===== src/rtl/legv8_pkg.sv =====
// Shared definitions for the LEGv8 multi-cycle control unit: FSM state
// encodings, instruction opcodes, ALU function select (FS), PC source select
// (PS), branch condition codes and the bit map of the control word.
package legv8_pkg;

  typedef enum logic [1:0] {
    S_FETCH = 2'b00,
    S_EXEC  = 2'b01,
    S_EXEC2 = 2'b10,
    S_HALT  = 2'b11
  } state_e;

  // 11-bit opcodes, IR[31:21] (R-type, D-type, BR)
  localparam logic [10:0] OP_ADD  = 11'h458;
  localparam logic [10:0] OP_ADDS = 11'h558;
  localparam logic [10:0] OP_SUB  = 11'h658;
  localparam logic [10:0] OP_SUBS = 11'h758;
  localparam logic [10:0] OP_AND  = 11'h450;
  localparam logic [10:0] OP_ANDS = 11'h750;
  localparam logic [10:0] OP_ORR  = 11'h550;
  localparam logic [10:0] OP_EOR  = 11'h650;
  localparam logic [10:0] OP_LSL  = 11'h69B;
  localparam logic [10:0] OP_LSR  = 11'h69A;
  localparam logic [10:0] OP_LDUR = 11'h7C2;
  localparam logic [10:0] OP_STUR = 11'h7C0;
  localparam logic [10:0] OP_BR   = 11'h6B0;
  // 10-bit opcodes, IR[31:22] (I-type)
  localparam logic [9:0]  OP_ADDI = 10'h244;
  localparam logic [9:0]  OP_SUBI = 10'h344;
  localparam logic [9:0]  OP_ANDI = 10'h248;
  localparam logic [9:0]  OP_ORRI = 10'h2C8;
  localparam logic [9:0]  OP_EORI = 10'h348;
  // 9-bit opcode, IR[31:23]
  localparam logic [8:0]  OP_MOVZ = 9'h1A5;
  // 8-bit opcodes, IR[31:24]
  localparam logic [7:0]  OP_CBZ   = 8'hB4;
  localparam logic [7:0]  OP_CBNZ  = 8'hB5;
  localparam logic [7:0]  OP_BCOND = 8'h54;
  // 6-bit opcodes, IR[31:26]
  localparam logic [5:0]  OP_B    = 6'h05;
  localparam logic [5:0]  OP_BL   = 6'h25;

  // ALU function select; FS[0] is also the ALU carry-in
  localparam logic [4:0] FS_AND = 5'b00000;
  localparam logic [4:0] FS_ORR = 5'b00100;
  localparam logic [4:0] FS_ADD = 5'b01000;
  localparam logic [4:0] FS_SUB = 5'b01001;
  localparam logic [4:0] FS_EOR = 5'b01100;
  localparam logic [4:0] FS_LSL = 5'b10000;
  localparam logic [4:0] FS_LSR = 5'b10100;

  // PC source select
  localparam logic [1:0] PS_HOLD   = 2'b00;
  localparam logic [1:0] PS_INC    = 2'b01;
  localparam logic [1:0] PS_OFFSET = 2'b10;
  localparam logic [1:0] PS_REG    = 2'b11;

  localparam logic [4:0] REG_XZR = 5'd31;
  localparam logic [4:0] REG_LR  = 5'd30;

  // B.cond condition codes
  localparam logic [3:0] COND_EQ = 4'h0, COND_NE = 4'h1, COND_HS = 4'h2, COND_LO = 4'h3;
  localparam logic [3:0] COND_MI = 4'h4, COND_PL = 4'h5, COND_VS = 4'h6, COND_VC = 4'h7;
  localparam logic [3:0] COND_HI = 4'h8, COND_LS = 4'h9, COND_GE = 4'hA, COND_LT = 4'hB;
  localparam logic [3:0] COND_GT = 4'hC, COND_LE = 4'hD, COND_AL = 4'hE, COND_NV = 4'hF;

  // Control word bit map, LSB first. The PC source is carried entirely by PS,
  // so there is no separate PC-select bit and the word is DATA_WIDTH+29 wide.
  localparam int DA_LSB     = 0;
  localparam int SA_LSB     = 5;
  localparam int SB_LSB     = 10;
  localparam int FS_LSB     = 15;
  localparam int PS_LSB     = 20;
  localparam int WR_BIT     = 22;
  localparam int WM_BIT     = 23;
  localparam int SL_BIT     = 24;
  localparam int BSEL_BIT   = 25;
  localparam int EN_ALU_BIT = 26;
  localparam int EN_MEM_BIT = 27;
  localparam int EN_PC_BIT  = 28;
  localparam int K_LSB      = 29;

  // flags = {V,C,N,Z}
  function automatic logic cond_holds(input logic [3:0] cond, input logic [3:0] flags);
    logic v, c, n, z, t;
    {v, c, n, z} = flags;
    case (cond)
      COND_EQ: t = z;
      COND_NE: t = ~z;
      COND_HS: t = c;
      COND_LO: t = ~c;
      COND_MI: t = n;
      COND_PL: t = ~n;
      COND_VS: t = v;
      COND_VC: t = ~v;
      COND_HI: t = c & ~z;
      COND_LS: t = ~(c & ~z);
      COND_GE: t = (n == v);
      COND_LT: t = (n != v);
      COND_GT: t = ~z & (n == v);
      COND_LE: t = ~(~z & (n == v));
      COND_AL, COND_NV: t = 1'b1;
      default: t = 1'b1;
    endcase
    return t;
  endfunction

endpackage


===== src/rtl/legv8_control_fsm_decoder.sv =====
// Combinational decoder: latched IR + datapath status -> control word for the
// EXEC and EXEC2 states. Outside those states it produces the all-zero NOP word.
//   state        in   current FSM state
//   ir           in   latched instruction
//   status       in   {V,C,N,Z} registered flags in [4:1], live ALU zero in [0]
//   control_word out  datapath control word
//   illegal      out  EXEC saw an unrecognised opcode
//   is_bl        out  EXEC is the first half of BL
module legv8_decoder
  import legv8_pkg::*;
#(
  parameter int DATA_WIDTH = 64,
  parameter int CW_WIDTH   = DATA_WIDTH + 29
) (
  input  state_e              state,
  input  logic [31:0]         ir,
  input  logic [4:0]          status,
  output logic [CW_WIDTH-1:0] control_word,
  output logic                illegal,
  output logic                is_bl
);

  logic [10:0] op11;
  logic [9:0]  op10;
  logic [8:0]  op9;
  logic [7:0]  op8;
  logic [5:0]  op6;
  logic [4:0]  rd, rn, rm;

  assign op11 = ir[31:21];
  assign op10 = ir[31:22];
  assign op9  = ir[31:23];
  assign op8  = ir[31:24];
  assign op6  = ir[31:26];
  assign rd   = ir[4:0];
  assign rn   = ir[9:5];
  assign rm   = ir[20:16];

  logic [DATA_WIDTH-1:0] k_i12, k_d9, k_b26, k_b19, k_movz, k_shamt;
  assign k_i12   = {{(DATA_WIDTH-12){1'b0}}, ir[21:10]};
  assign k_d9    = {{(DATA_WIDTH-9){ir[20]}}, ir[20:12]};
  assign k_b26   = {{(DATA_WIDTH-28){ir[25]}}, ir[25:0], 2'b00};
  assign k_b19   = {{(DATA_WIDTH-21){ir[23]}}, ir[23:5], 2'b00};
  assign k_movz  = {{(DATA_WIDTH-16){1'b0}}, ir[20:5]} << {ir[22:21], 4'b0000};
  assign k_shamt = {{(DATA_WIDTH-6){1'b0}}, ir[15:10]};

  // ALU-class opcode lookups kept apart from the main decode
  logic       r_hit, r_sl, i_hit;
  logic [4:0] r_fs, i_fs;

  always_comb begin
    r_hit = 1'b1;
    r_sl  = 1'b0;
    r_fs  = FS_AND;
    case (op11)
      OP_ADD:  r_fs = FS_ADD;
      OP_ADDS: begin r_fs = FS_ADD; r_sl = 1'b1; end
      OP_SUB:  r_fs = FS_SUB;
      OP_SUBS: begin r_fs = FS_SUB; r_sl = 1'b1; end
      OP_AND:  r_fs = FS_AND;
      OP_ANDS: begin r_fs = FS_AND; r_sl = 1'b1; end
      OP_ORR:  r_fs = FS_ORR;
      OP_EOR:  r_fs = FS_EOR;
      default: r_hit = 1'b0;
    endcase
    i_hit = 1'b1;
    i_fs  = FS_AND;
    case (op10)
      OP_ADDI: i_fs = FS_ADD;
      OP_SUBI: i_fs = FS_SUB;
      OP_ANDI: i_fs = FS_AND;
      OP_ORRI: i_fs = FS_ORR;
      OP_EORI: i_fs = FS_EOR;
      default: i_hit = 1'b0;
    endcase
  end

  logic [DATA_WIDTH-1:0] k;
  logic                  en_pc, en_mem, en_alu, bsel, sl, wm, wr;
  logic [1:0]            ps;
  logic [4:0]            fs, sb, sa, da;

  always_comb begin
    k = '0; en_pc = 1'b0; en_mem = 1'b0; en_alu = 1'b0; bsel = 1'b0;
    sl = 1'b0; wm = 1'b0; wr = 1'b0; ps = PS_HOLD; fs = FS_AND;
    sb = '0; sa = '0; da = '0;
    illegal = 1'b0;
    is_bl   = 1'b0;
    if (state == S_EXEC2) begin
      // second half of BL: IR still holds the BL, take the branch
      ps = PS_OFFSET; k = k_b26;
    end else if (state == S_EXEC) begin
      if (r_hit) begin
        sa = rn; sb = rm; da = rd; fs = r_fs; sl = r_sl;
        en_alu = 1'b1; wr = 1'b1; ps = PS_INC;
      end else if (op11 == OP_LSL || op11 == OP_LSR) begin
        sa = rn; da = rd; bsel = 1'b1; k = k_shamt;
        fs = (op11 == OP_LSL) ? FS_LSL : FS_LSR;
        en_alu = 1'b1; wr = 1'b1; ps = PS_INC;
      end else if (op11 == OP_LDUR) begin
        sa = rn; da = rd; bsel = 1'b1; k = k_d9; fs = FS_ADD;
        en_mem = 1'b1; wr = 1'b1; ps = PS_INC;
      end else if (op11 == OP_STUR) begin
        sa = rn; sb = rd; bsel = 1'b1; k = k_d9; fs = FS_ADD;
        wm = 1'b1; ps = PS_INC;
      end else if (op11 == OP_BR) begin
        sa = rn; ps = PS_REG;
      end else if (op9 == OP_MOVZ) begin
        sa = REG_XZR; da = rd; bsel = 1'b1; k = k_movz; fs = FS_ORR;
        en_alu = 1'b1; wr = 1'b1; ps = PS_INC;
      end else if (i_hit) begin
        sa = rn; da = rd; bsel = 1'b1; k = k_i12; fs = i_fs;
        en_alu = 1'b1; wr = 1'b1; ps = PS_INC;
      end else if (op8 == OP_CBZ || op8 == OP_CBNZ) begin
        // XZR | Rt passes Rt through the ALU so status[0] reflects Rt==0.
        // PS never feeds back into the ALU, so this is loop-free.
        sa = REG_XZR; sb = rd; fs = FS_ORR; k = k_b19;
        ps = (status[0] ^ (op8 == OP_CBNZ)) ? PS_OFFSET : PS_INC;
      end else if (op8 == OP_BCOND) begin
        k  = k_b19;
        ps = cond_holds(ir[3:0], status[4:1]) ? PS_OFFSET : PS_INC;
      end else if (op6 == OP_B) begin
        k = k_b26; ps = PS_OFFSET;
      end else if (op6 == OP_BL) begin
        // PC drives the bus (PC+4) into X30; PC holds until EXEC2
        en_pc = 1'b1; da = REG_LR; wr = 1'b1; is_bl = 1'b1;
      end else begin
        illegal = 1'b1;
      end
    end
  end

  always_comb begin
    control_word = '0;
    control_word[DA_LSB +: 5]          = da;
    control_word[SA_LSB +: 5]          = sa;
    control_word[SB_LSB +: 5]          = sb;
    control_word[FS_LSB +: 5]          = fs;
    control_word[PS_LSB +: 2]          = ps;
    control_word[WR_BIT]               = wr;
    control_word[WM_BIT]               = wm;
    control_word[SL_BIT]               = sl;
    control_word[BSEL_BIT]             = bsel;
    control_word[EN_ALU_BIT]           = en_alu;
    control_word[EN_MEM_BIT]           = en_mem;
    control_word[EN_PC_BIT]            = en_pc;
    control_word[K_LSB +: DATA_WIDTH]  = k;
  end

endmodule


===== src/rtl/legv8_control_fsm.sv =====
// LEGv8 multi-cycle control unit. FETCH latches the instruction into IR,
// EXEC (and EXEC2 for BL) issue the decoded control word, unrecognised
// opcodes park the unit in HALT until reset.
//   clock        in   system clock
//   reset        in   async active-high reset
//   instruction  in   instruction ROM output at the current PC
//   status       in   {V,C,N,Z} flags in [4:1], live ALU zero in [0]
//   control_word out  {constant, EN_PC, EN_Mem, EN_ALU, Bsel, SL, WM, WR, PS, FS, SB, SA, DA}
//   state        out  current FSM state
//   halted       out  high in HALT
module legv8_control_fsm
  import legv8_pkg::*;
#(
  parameter int DATA_WIDTH = 64,
  parameter int CW_WIDTH   = DATA_WIDTH + 29
) (
  input  logic                clock,
  input  logic                reset,
  input  logic [31:0]         instruction,
  input  logic [4:0]          status,
  output logic [CW_WIDTH-1:0] control_word,
  output logic [1:0]          state,
  output logic                halted
);

  state_e      state_q, state_d;
  logic [31:0] ir_q;
  logic        illegal, is_bl;

  always_ff @(posedge clock or posedge reset) begin
    if (reset) begin
      state_q <= S_FETCH;
      ir_q    <= '0;
    end else begin
      state_q <= state_d;
      if (state_q == S_FETCH) ir_q <= instruction;
    end
  end

  always_comb begin
    state_d = state_q;
    case (state_q)
      S_FETCH: state_d = S_EXEC;
      S_EXEC:  state_d = illegal ? S_HALT : (is_bl ? S_EXEC2 : S_FETCH);
      S_EXEC2: state_d = S_FETCH;
      S_HALT:  state_d = S_HALT;
      default: state_d = S_FETCH;
    endcase
    state  = state_q;
    halted = (state_q == S_HALT);
  end

  // Word is purely combinational from state, so an async reset forces the
  // NOP word in the same instant the state returns to FETCH.
  legv8_decoder #(.DATA_WIDTH(DATA_WIDTH), .CW_WIDTH(CW_WIDTH)) u_dec (
    .state        (state_q),
    .ir           (ir_q),
    .status       (status),
    .control_word (control_word),
    .illegal      (illegal),
    .is_bl        (is_bl)
  );

  a_bus_exclusive: assert property (@(posedge clock) disable iff (reset)
    $onehot0({control_word[EN_PC_BIT], control_word[EN_MEM_BIT], control_word[EN_ALU_BIT]}));

endmodule


===== config.mk =====
export PLATFORM = asap7
export DESIGN_NAME = legv8_control_fsm
export DESIGN_NICKNAME = d
export VERILOG_FILES = /design/src/rtl/legv8_pkg.sv /design/src/rtl/legv8_control_fsm_decoder.sv /design/src/rtl/legv8_control_fsm.sv
export SDC_FILE = /design/constraint.sdc
export NUM_CORES = 1
export LEC_CHECK = 0
export BUFFER_PORTS_ARGS = -buffer_cell BUFx2_ASAP7_75t_R
export CAP_MARGIN = 20
export CORE_MARGIN = 1.5
export CORE_UTILIZATION = 58
export CORNER = WC
export DETAILED_ROUTE_END_ITERATION = 12
export GPL_TIMING_DRIVEN = 0
export PLACE_DENSITY = 0.88
export SLEW_MARGIN = 5
export SYNTH_ARGS = -nofsm -noshare
export SYNTH_HDL_FRONTEND = slang
export SYNTH_SLANG_ARGS = --single-unit

===== constraint.sdc =====
# times in ps, capacitances in fF
create_clock -name clock -period 1705 [get_ports clock]
set_input_delay 255.75 -clock clock [delete_from_list [all_inputs] [get_ports clock]]
set_output_delay 255.75 -clock clock [all_outputs]
set_load 0.5 [all_outputs]

==> flow_metrics.tcl, run 1 <==
set metrics [dict create \
    wl_per_cell_um 2.276 \
    r2r_end "state[0]$_DFF_PP0_" \
    maxCapViolations 0 \
    synthCells 485 \
    dpl.cell_count 724 \
    grt_pass1_vias 4874 \
    critical_path_class "reg2out" \
    worstSetupEndpointType "primary output" \
    antenna_left 0 \
    dp_hpwl_um 1340 \
    worstRegToRegCells 7 \
    io_buffers 133 \
    path_buf_inv 4 \
    powerDensity_nw_per_um2 2414 \
    postCtsHoldBufs 0 \
    path_clk_slew_ps 62 \
    cp-start-kind "flip-flop" \
    nets 698 \
    setup_tns_ps 0 \
    r2r_slack_ps 1163 \
    initial_utilization 0.5961 \
    post-route-util 0.7429 \
    cts.sinks 34 \
    vias 5608 \
    synth_area_per_cell_sq_um 0.1181 \
    setup_ws_ps 796.8 \
    hold_depth 2 \
    avgViaCountPerCell 7.661 \
    hold_violations 0 \
    postCtsSetupBuffers 0 \
    area_delta_synth_final_pct 24.62 \
    worstPathArrival_ps 652 \
    clk_latency_ps 82 \
    clock-root-buffer "BUFx2" \
    finalNonFillerCells 732 \
    ir_drop_mv 1.018 \
    slew_headroom 0.4685 \
    synthesis.area_sq_um 57.26 \
    fmax_mhz 1101 \
    dieArea_sq_um 167.3 \
    hold_class "reg2reg" \
    gp_congestion 0.6063 \
    pre_cts_slack_ps 859.0 \
    grt_pass1_wl_um 2525 \
    cts_inserted_buffers 5 \
    cp_data_required_time_ps 1449 \
    cp_slowest_stage_delay_ps 130 \
    skew_ps 10.10 \
    core-area_sq_um 96.05 \
    outcome "finished clean" \
    htreeDepth 2 \
    setup_viol 0 \
    crit_fanout 10 \
    synth-seq-area-share 0.2251 \
    p_leak_nw 1045 \
    drtIter0Drc 137 \
    fp-row-count 36 \
    cp_cell_sequence "INVx1 > OR5x1 > OR3x1 > OA211x2 > OA22x2 > BUFx3 > BUFx4f > OAI21x1 > BUFx2" \
    hold_end "ir_q[27]$_DFFE_PP0P_" \
    cts.repair.resized 0 \
    rsz0062_at_grt "no" \
    multi_input_area_sq_um 37.84 \
    tightest_slew_ps 170.1 \
    totalWireLength_um 1666 \
    die_h_um 12.94 \
    placed_cell_area_sq_um 70.74 \
    yosysWarnings 1 \
    fin_area_sq_um 71.35 \
    slew_violations 0 \
    ioPinCount 135 \
    cts_buffer_depth 2 \
    cp_top_family "buffers and inverters" \
    gr-total-overflow 0 \
    grt_start_max_net_pins 21 \
    fin_crit_ps 908.2 \
    fillers 541 \
    num_antenna_cells 0 \
    rr_startpoint "ir_q[25]$_DFFE_PP0P_" \
    slowest_stage "DFFASRHQNx1" \
    first_pass_iters 4 \
    grt_util_all_layers 0.1161 \
    route.detailed.drc 0 \
    fp.dieW_um 12.94 \
    regArea_sq_um 12.89 \
    drive_gt1_frac 0.5076 \
    synth_cell_types 36 \
    fin_crit_sh 0.5326 \
    ys_seq_elements 34 \
    cts_tree "done" \
    holdCritStartpoint "ir_q[27]$_DFFE_PP0P_" \
]
[how the worst max path moves through the flow]
stage	from	to	slack, ps	cells past startpoint
3_5_place_dp	status[4]	control_word[21]	859	8
4_1_cts	ir_q[31]$_DFFE_PP0P_	control_word[85]	801	9
3_3_place_gp	status[4]	control_word[21]	860	8
6_report	ir_q[27]$_DFFE_PP0P_	control_word[81]	797	9
2_1_floorplan	status[4]	control_word[21]	934	6
5_1_grt	ir_q[31]$_DFFE_PP0P_	control_word[85]	779	9
[synthesized netlist by cell type (all sizes together)]
cell	instances	area [sq um]
AND4	14	1.429
XNOR2	1	0.1604
AOI211	1	0.1750
AND2	17	1.487
OA222	5	0.8748
OR5	5	0.5832
XOR2	3	0.4811
DFFASRHQN	34	12.89
OA21	63	6.430
OR4	6	0.6269
TIELO	1	0.04374
AOI21	4	0.4666
OA211	8	0.9331
NAND2	47	4.112
AO221	2	0.2916
NOR2	20	1.750
OA22	12	1.750
NAND3	1	0.1604
BUF	68	5.365
INV	24	1.079
OAI21	37	4.316
TIEHI	1	0.04374
OR2	10	0.8748
AOI22	1	0.1458
AND5	6	0.6998
AO32	1	0.1166
AND3	16	1.400
AO21	38	3.324
OR3	12	1.050
OAI22	24	3.499
OA221	3	0.6998
[where the power goes]
part           leakage (nW)  internal, mW  switching [mW]
Combinational           949        0.0509          0.0703
Sequential             87.4        0.0335         0.00614
Clock                  8.60       0.00311         0.00720
Total                  1050        0.0875          0.0837
[worst register-to-register path: cells and delay by family, from the launching register on]
family | cells | stage delay, ps
DFF | 1 | 101
buffers and inverters | 2 | 93
AOI/OAI and AO/OA | 1 | 33
and+or+nand+nor | 4 | 293
[routing by layer]
layer	global-route usage	wire length (um)
M4	0.03088	234
M7	0	0
M5	0.02905	69
M2	0.2646	554
M3	0.2390	808
M6	0	0
[final cells by class]
type	count	area share
Sequential cell	34	0.1806
Tap cell	72	0.02942
Multi-Input combinational cell	357	0.5302
Inverter	24	0.01532
Tie cell	35	0.02145
Clock buffer	5	0.005108
Timing Repair Buffer	134	0.1392
Buffer	68	0.07519
Clock inverter	3	0.003474
[sequential cells by signal, indices dropped and copies added (netlist names)]
register and cells:
ir_q 32, state 2
[stage by stage]
stage | hold slack [ps] | power (mW)
floorplan | 119.9 | 0.1337
global route | 131.9 | 0.1782
detailed placement | 128.4 | 0.1609
CTS | 127.3 | 0.1710
global placement | 127.5 | 0.1590
finish | 128.8 | 0.1722
[logic make-up (layout without fill, tap and decap cells)]
kind of cell	Yosys count	count (layout)	share of synthesized area
XOR/XNOR	4	4	0.01120
other	2	35	0.001528
AO/OA/AOI/OAI	199	199	0.4021
AND/OR/NAND/NOR	154	154	0.2475
buffers and inverters	92	234	0.1126
flip-flops	34	34	0.2251
[layout by cell type, fill, tap and decap left out, types with 20 or more instances in the layout]
cell / Yosys / routed
BUFx2: 56 / 194
OA21x2: 63 / 63
NAND2x1: 47 / 47
AO21x1: 38 / 38
OAI21x1: 37 / 37
DFFASRHQNx1: 34 / 34
TIEHIx1: 1 / 34
OAI22x1: 24 / 24
INVx1: 23 / 22
NOR2x1: 20 / 20
No activity file was read; power rests on OpenSTA's default activity.
==> inputs of run 2 (changes only) <==
--- a/config.mk
+++ b/config.mk
@@ -8,11 +8,11 @@
 export BUFFER_PORTS_ARGS = -buffer_cell BUFx2_ASAP7_75t_R
 export CAP_MARGIN = 20
 export CORE_MARGIN = 1.5
-export CORE_UTILIZATION = 58
+export CORE_UTILIZATION = 54
 export CORNER = WC
 export DETAILED_ROUTE_END_ITERATION = 12
 export GPL_TIMING_DRIVEN = 0
-export PLACE_DENSITY = 0.88
+export PLACE_DENSITY = 0.83
 export SLEW_MARGIN = 5
 export SYNTH_ARGS = -nofsm -noshare
 export SYNTH_HDL_FRONTEND = slang
==> constraint.sdc (replaced) <==
# times in ps, capacitances in fF
create_clock -name clock -period 865 [get_ports clock]
set_input_delay 129.75 -clock clock [delete_from_list [all_inputs] [get_ports clock]]
set_output_delay 129.75 -clock clock [all_outputs]
set_load 0.5 [all_outputs]
==> flow_metrics.tcl, run 2 (synthesis results as in run 1) <==
set metrics [dict create \
    outcome "finished clean" \
    dieArea_sq_um 176.8 \
    cts.repair.resized 0 \
    crit_fanout 10 \
    fp.dieW_um 13.30 \
    postCtsHoldBufs 0 \
    io_buffers 133 \
    tightest_slew_ps 173.6 \
    drtIter0Drc 131 \
    slowest_stage "DFFASRHQNx1" \
    grt_pass1_wl_um 2599 \
    path_clk_slew_ps 53 \
    gr-total-overflow 0 \
    cp_cell_sequence "INVx1 > OR5x1 > OR3x1 > OA211x2 > OA22x2 > BUFx3 > BUFx4f > OAI21x1 > BUFx2" \
    gp_congestion 0.6149 \
    r2r_slack_ps 312 \
    dpl.cell_count 726 \
    fillers 630 \
    vias 5661 \
    worstPathArrival_ps 656 \
    cp-start-kind "flip-flop" \
    final_cell_mix "BUFx2 (195), OA21x2 (63), NAND2x1 (47), AO21x1 (38), OAI21x1 (37)" \
    critical_path_class "reg2out" \
    htreeDepth 2 \
    largest_register_ff_count 32 \
    num_antenna_cells 0 \
    p_leak_nw 1045 \
    fin_crit_ps 785.5 \
    slew_headroom 0.4574 \
    skew_ps 7.682 \
    grt_pass1_vias 5015 \
    antenna_left 0 \
    route.detailed.drc 0 \
    cp_data_required_time_ps 735 \
    final_common_cell "BUFx2" \
    wl_per_cell_um 2.305 \
    area_delta_synth_final_pct 24.75 \
    first_pass_iters 4 \
    powerDensity_nw_per_um2 4738 \
    multi_input_area_sq_um 37.84 \
    fp-row-count 37 \
    setup_tns_ps 0 \
    worstSetupEndpointType "primary output" \
    hold_violations 0 \
    initial_utilization 0.5586 \
    cts.sinks 34 \
    die_h_um 13.30 \
    cts_buffer_depth 2 \
    avgViaCountPerCell 7.713 \
    finalNonFillerCells 734 \
    slew_violations 0 \
    postCtsSetupBuffers 0 \
    clk_latency_ps 81 \
    rsz0062_at_grt "no" \
    cp_slowest_stage_delay_ps 133 \
    setup_viol 0 \
    core-area_sq_um 102.5 \
    nets 698 \
    maxCapViolations 0 \
    fmax_mhz 1273 \
    cts_tree "done" \
    cts_inserted_buffers 5 \
    totalWireLength_um 1692 \
    ioPinCount 135 \
    grt_util_all_layers 0.1110 \
    drive_gt1_frac 0.5076 \
    regArea_sq_um 12.89 \
    grt_start_max_net_pins 21 \
    dp_hpwl_um 1364 \
    largest_register "ir_q" \
    ir_drop_mv 2.054 \
    finalHoldWorstSlack_ps 64.20 \
    clock-root-buffer "BUFx2" \
    hold_class "in2async" \
    fin_crit_sh 0.9081 \
]
-- run 2: worst paths after layout --
check,start,end,cells after the start
worst max register to register,ir_q[25]$_DFFE_PP0P_,state[0]$_DFF_PP0_,7
min in group clock,instruction[16],ir_q[16]$_DFFE_PP0P_,2
worst min-delay path,reset,ir_q[0]$_DFFE_PP0P_,2
max in group asynchronous,reset,ir_q[13]$_DFFE_PP0P_,3
worst min register to register,ir_q[30]$_DFFE_PP0P_,ir_q[30]$_DFFE_PP0P_,3
worst max-delay path,ir_q[31]$_DFFE_PP0P_,control_word[80],9
-- run 2: routing by layer --
| metal | wire (um) | GRT usage | vias up |
|---|---|---|---|
| M1 | - | - | 2047 |
| M3 | 805 | 0.2249 | 575 |
| M5 | 77 | 0.03122 | 0 |
| M6 | 0 | 0 | 0 |
| M4 | 253 | 0.03638 | 106 |
| M2 | 555 | 0.2475 | 2933 |
| M7 | 0 | 0 | - |
-- run 2: worst max-delay path, delay by kind of cell, from the launching register on --
family	cells	cell delay (ps)
AO/OA/AOI/OAI	3	122
buffers and inverters	4	168
flip-flops	1	133
AND/OR/NAND/NOR	2	147
-- run 2: stage by stage --
stage,power [mW],utilization,cell area [sq um],worst slack (ps)
6_report,0.3384,0.6969,71.43,79.51
4_1_cts,0.3364,0.6969,71.43,82.38
3_3_place_gp,0.3134,0.6883,70.55,193.9
2_1_floorplan,0.2627,-,58.70,255.8
5_1_grt,0.3506,0.6969,71.43,61.30
3_5_place_dp,0.3171,0.6910,70.83,184.3
-- run 2: cell type report --
type                    count  area share
multi-input cells         357      0.5297
flip-flops and latches     34      0.1804
repair buffers            134      0.1394
plain buffers              68     0.07512
well taps                  74     0.03021
tie cells                  35     0.02143
inverters                  24     0.01531
clock buffers               6    0.006124
clock inverters             2    0.002245
-- run 2: power breakdown --
group / switching (mW) / internal (mW) / total, mW
sequential: 0.0122 / 0.0661 / 0.0783
combinational: 0.139 / 0.100 / 0.241
clock: 0.0132 / 0.00638 / 0.0196
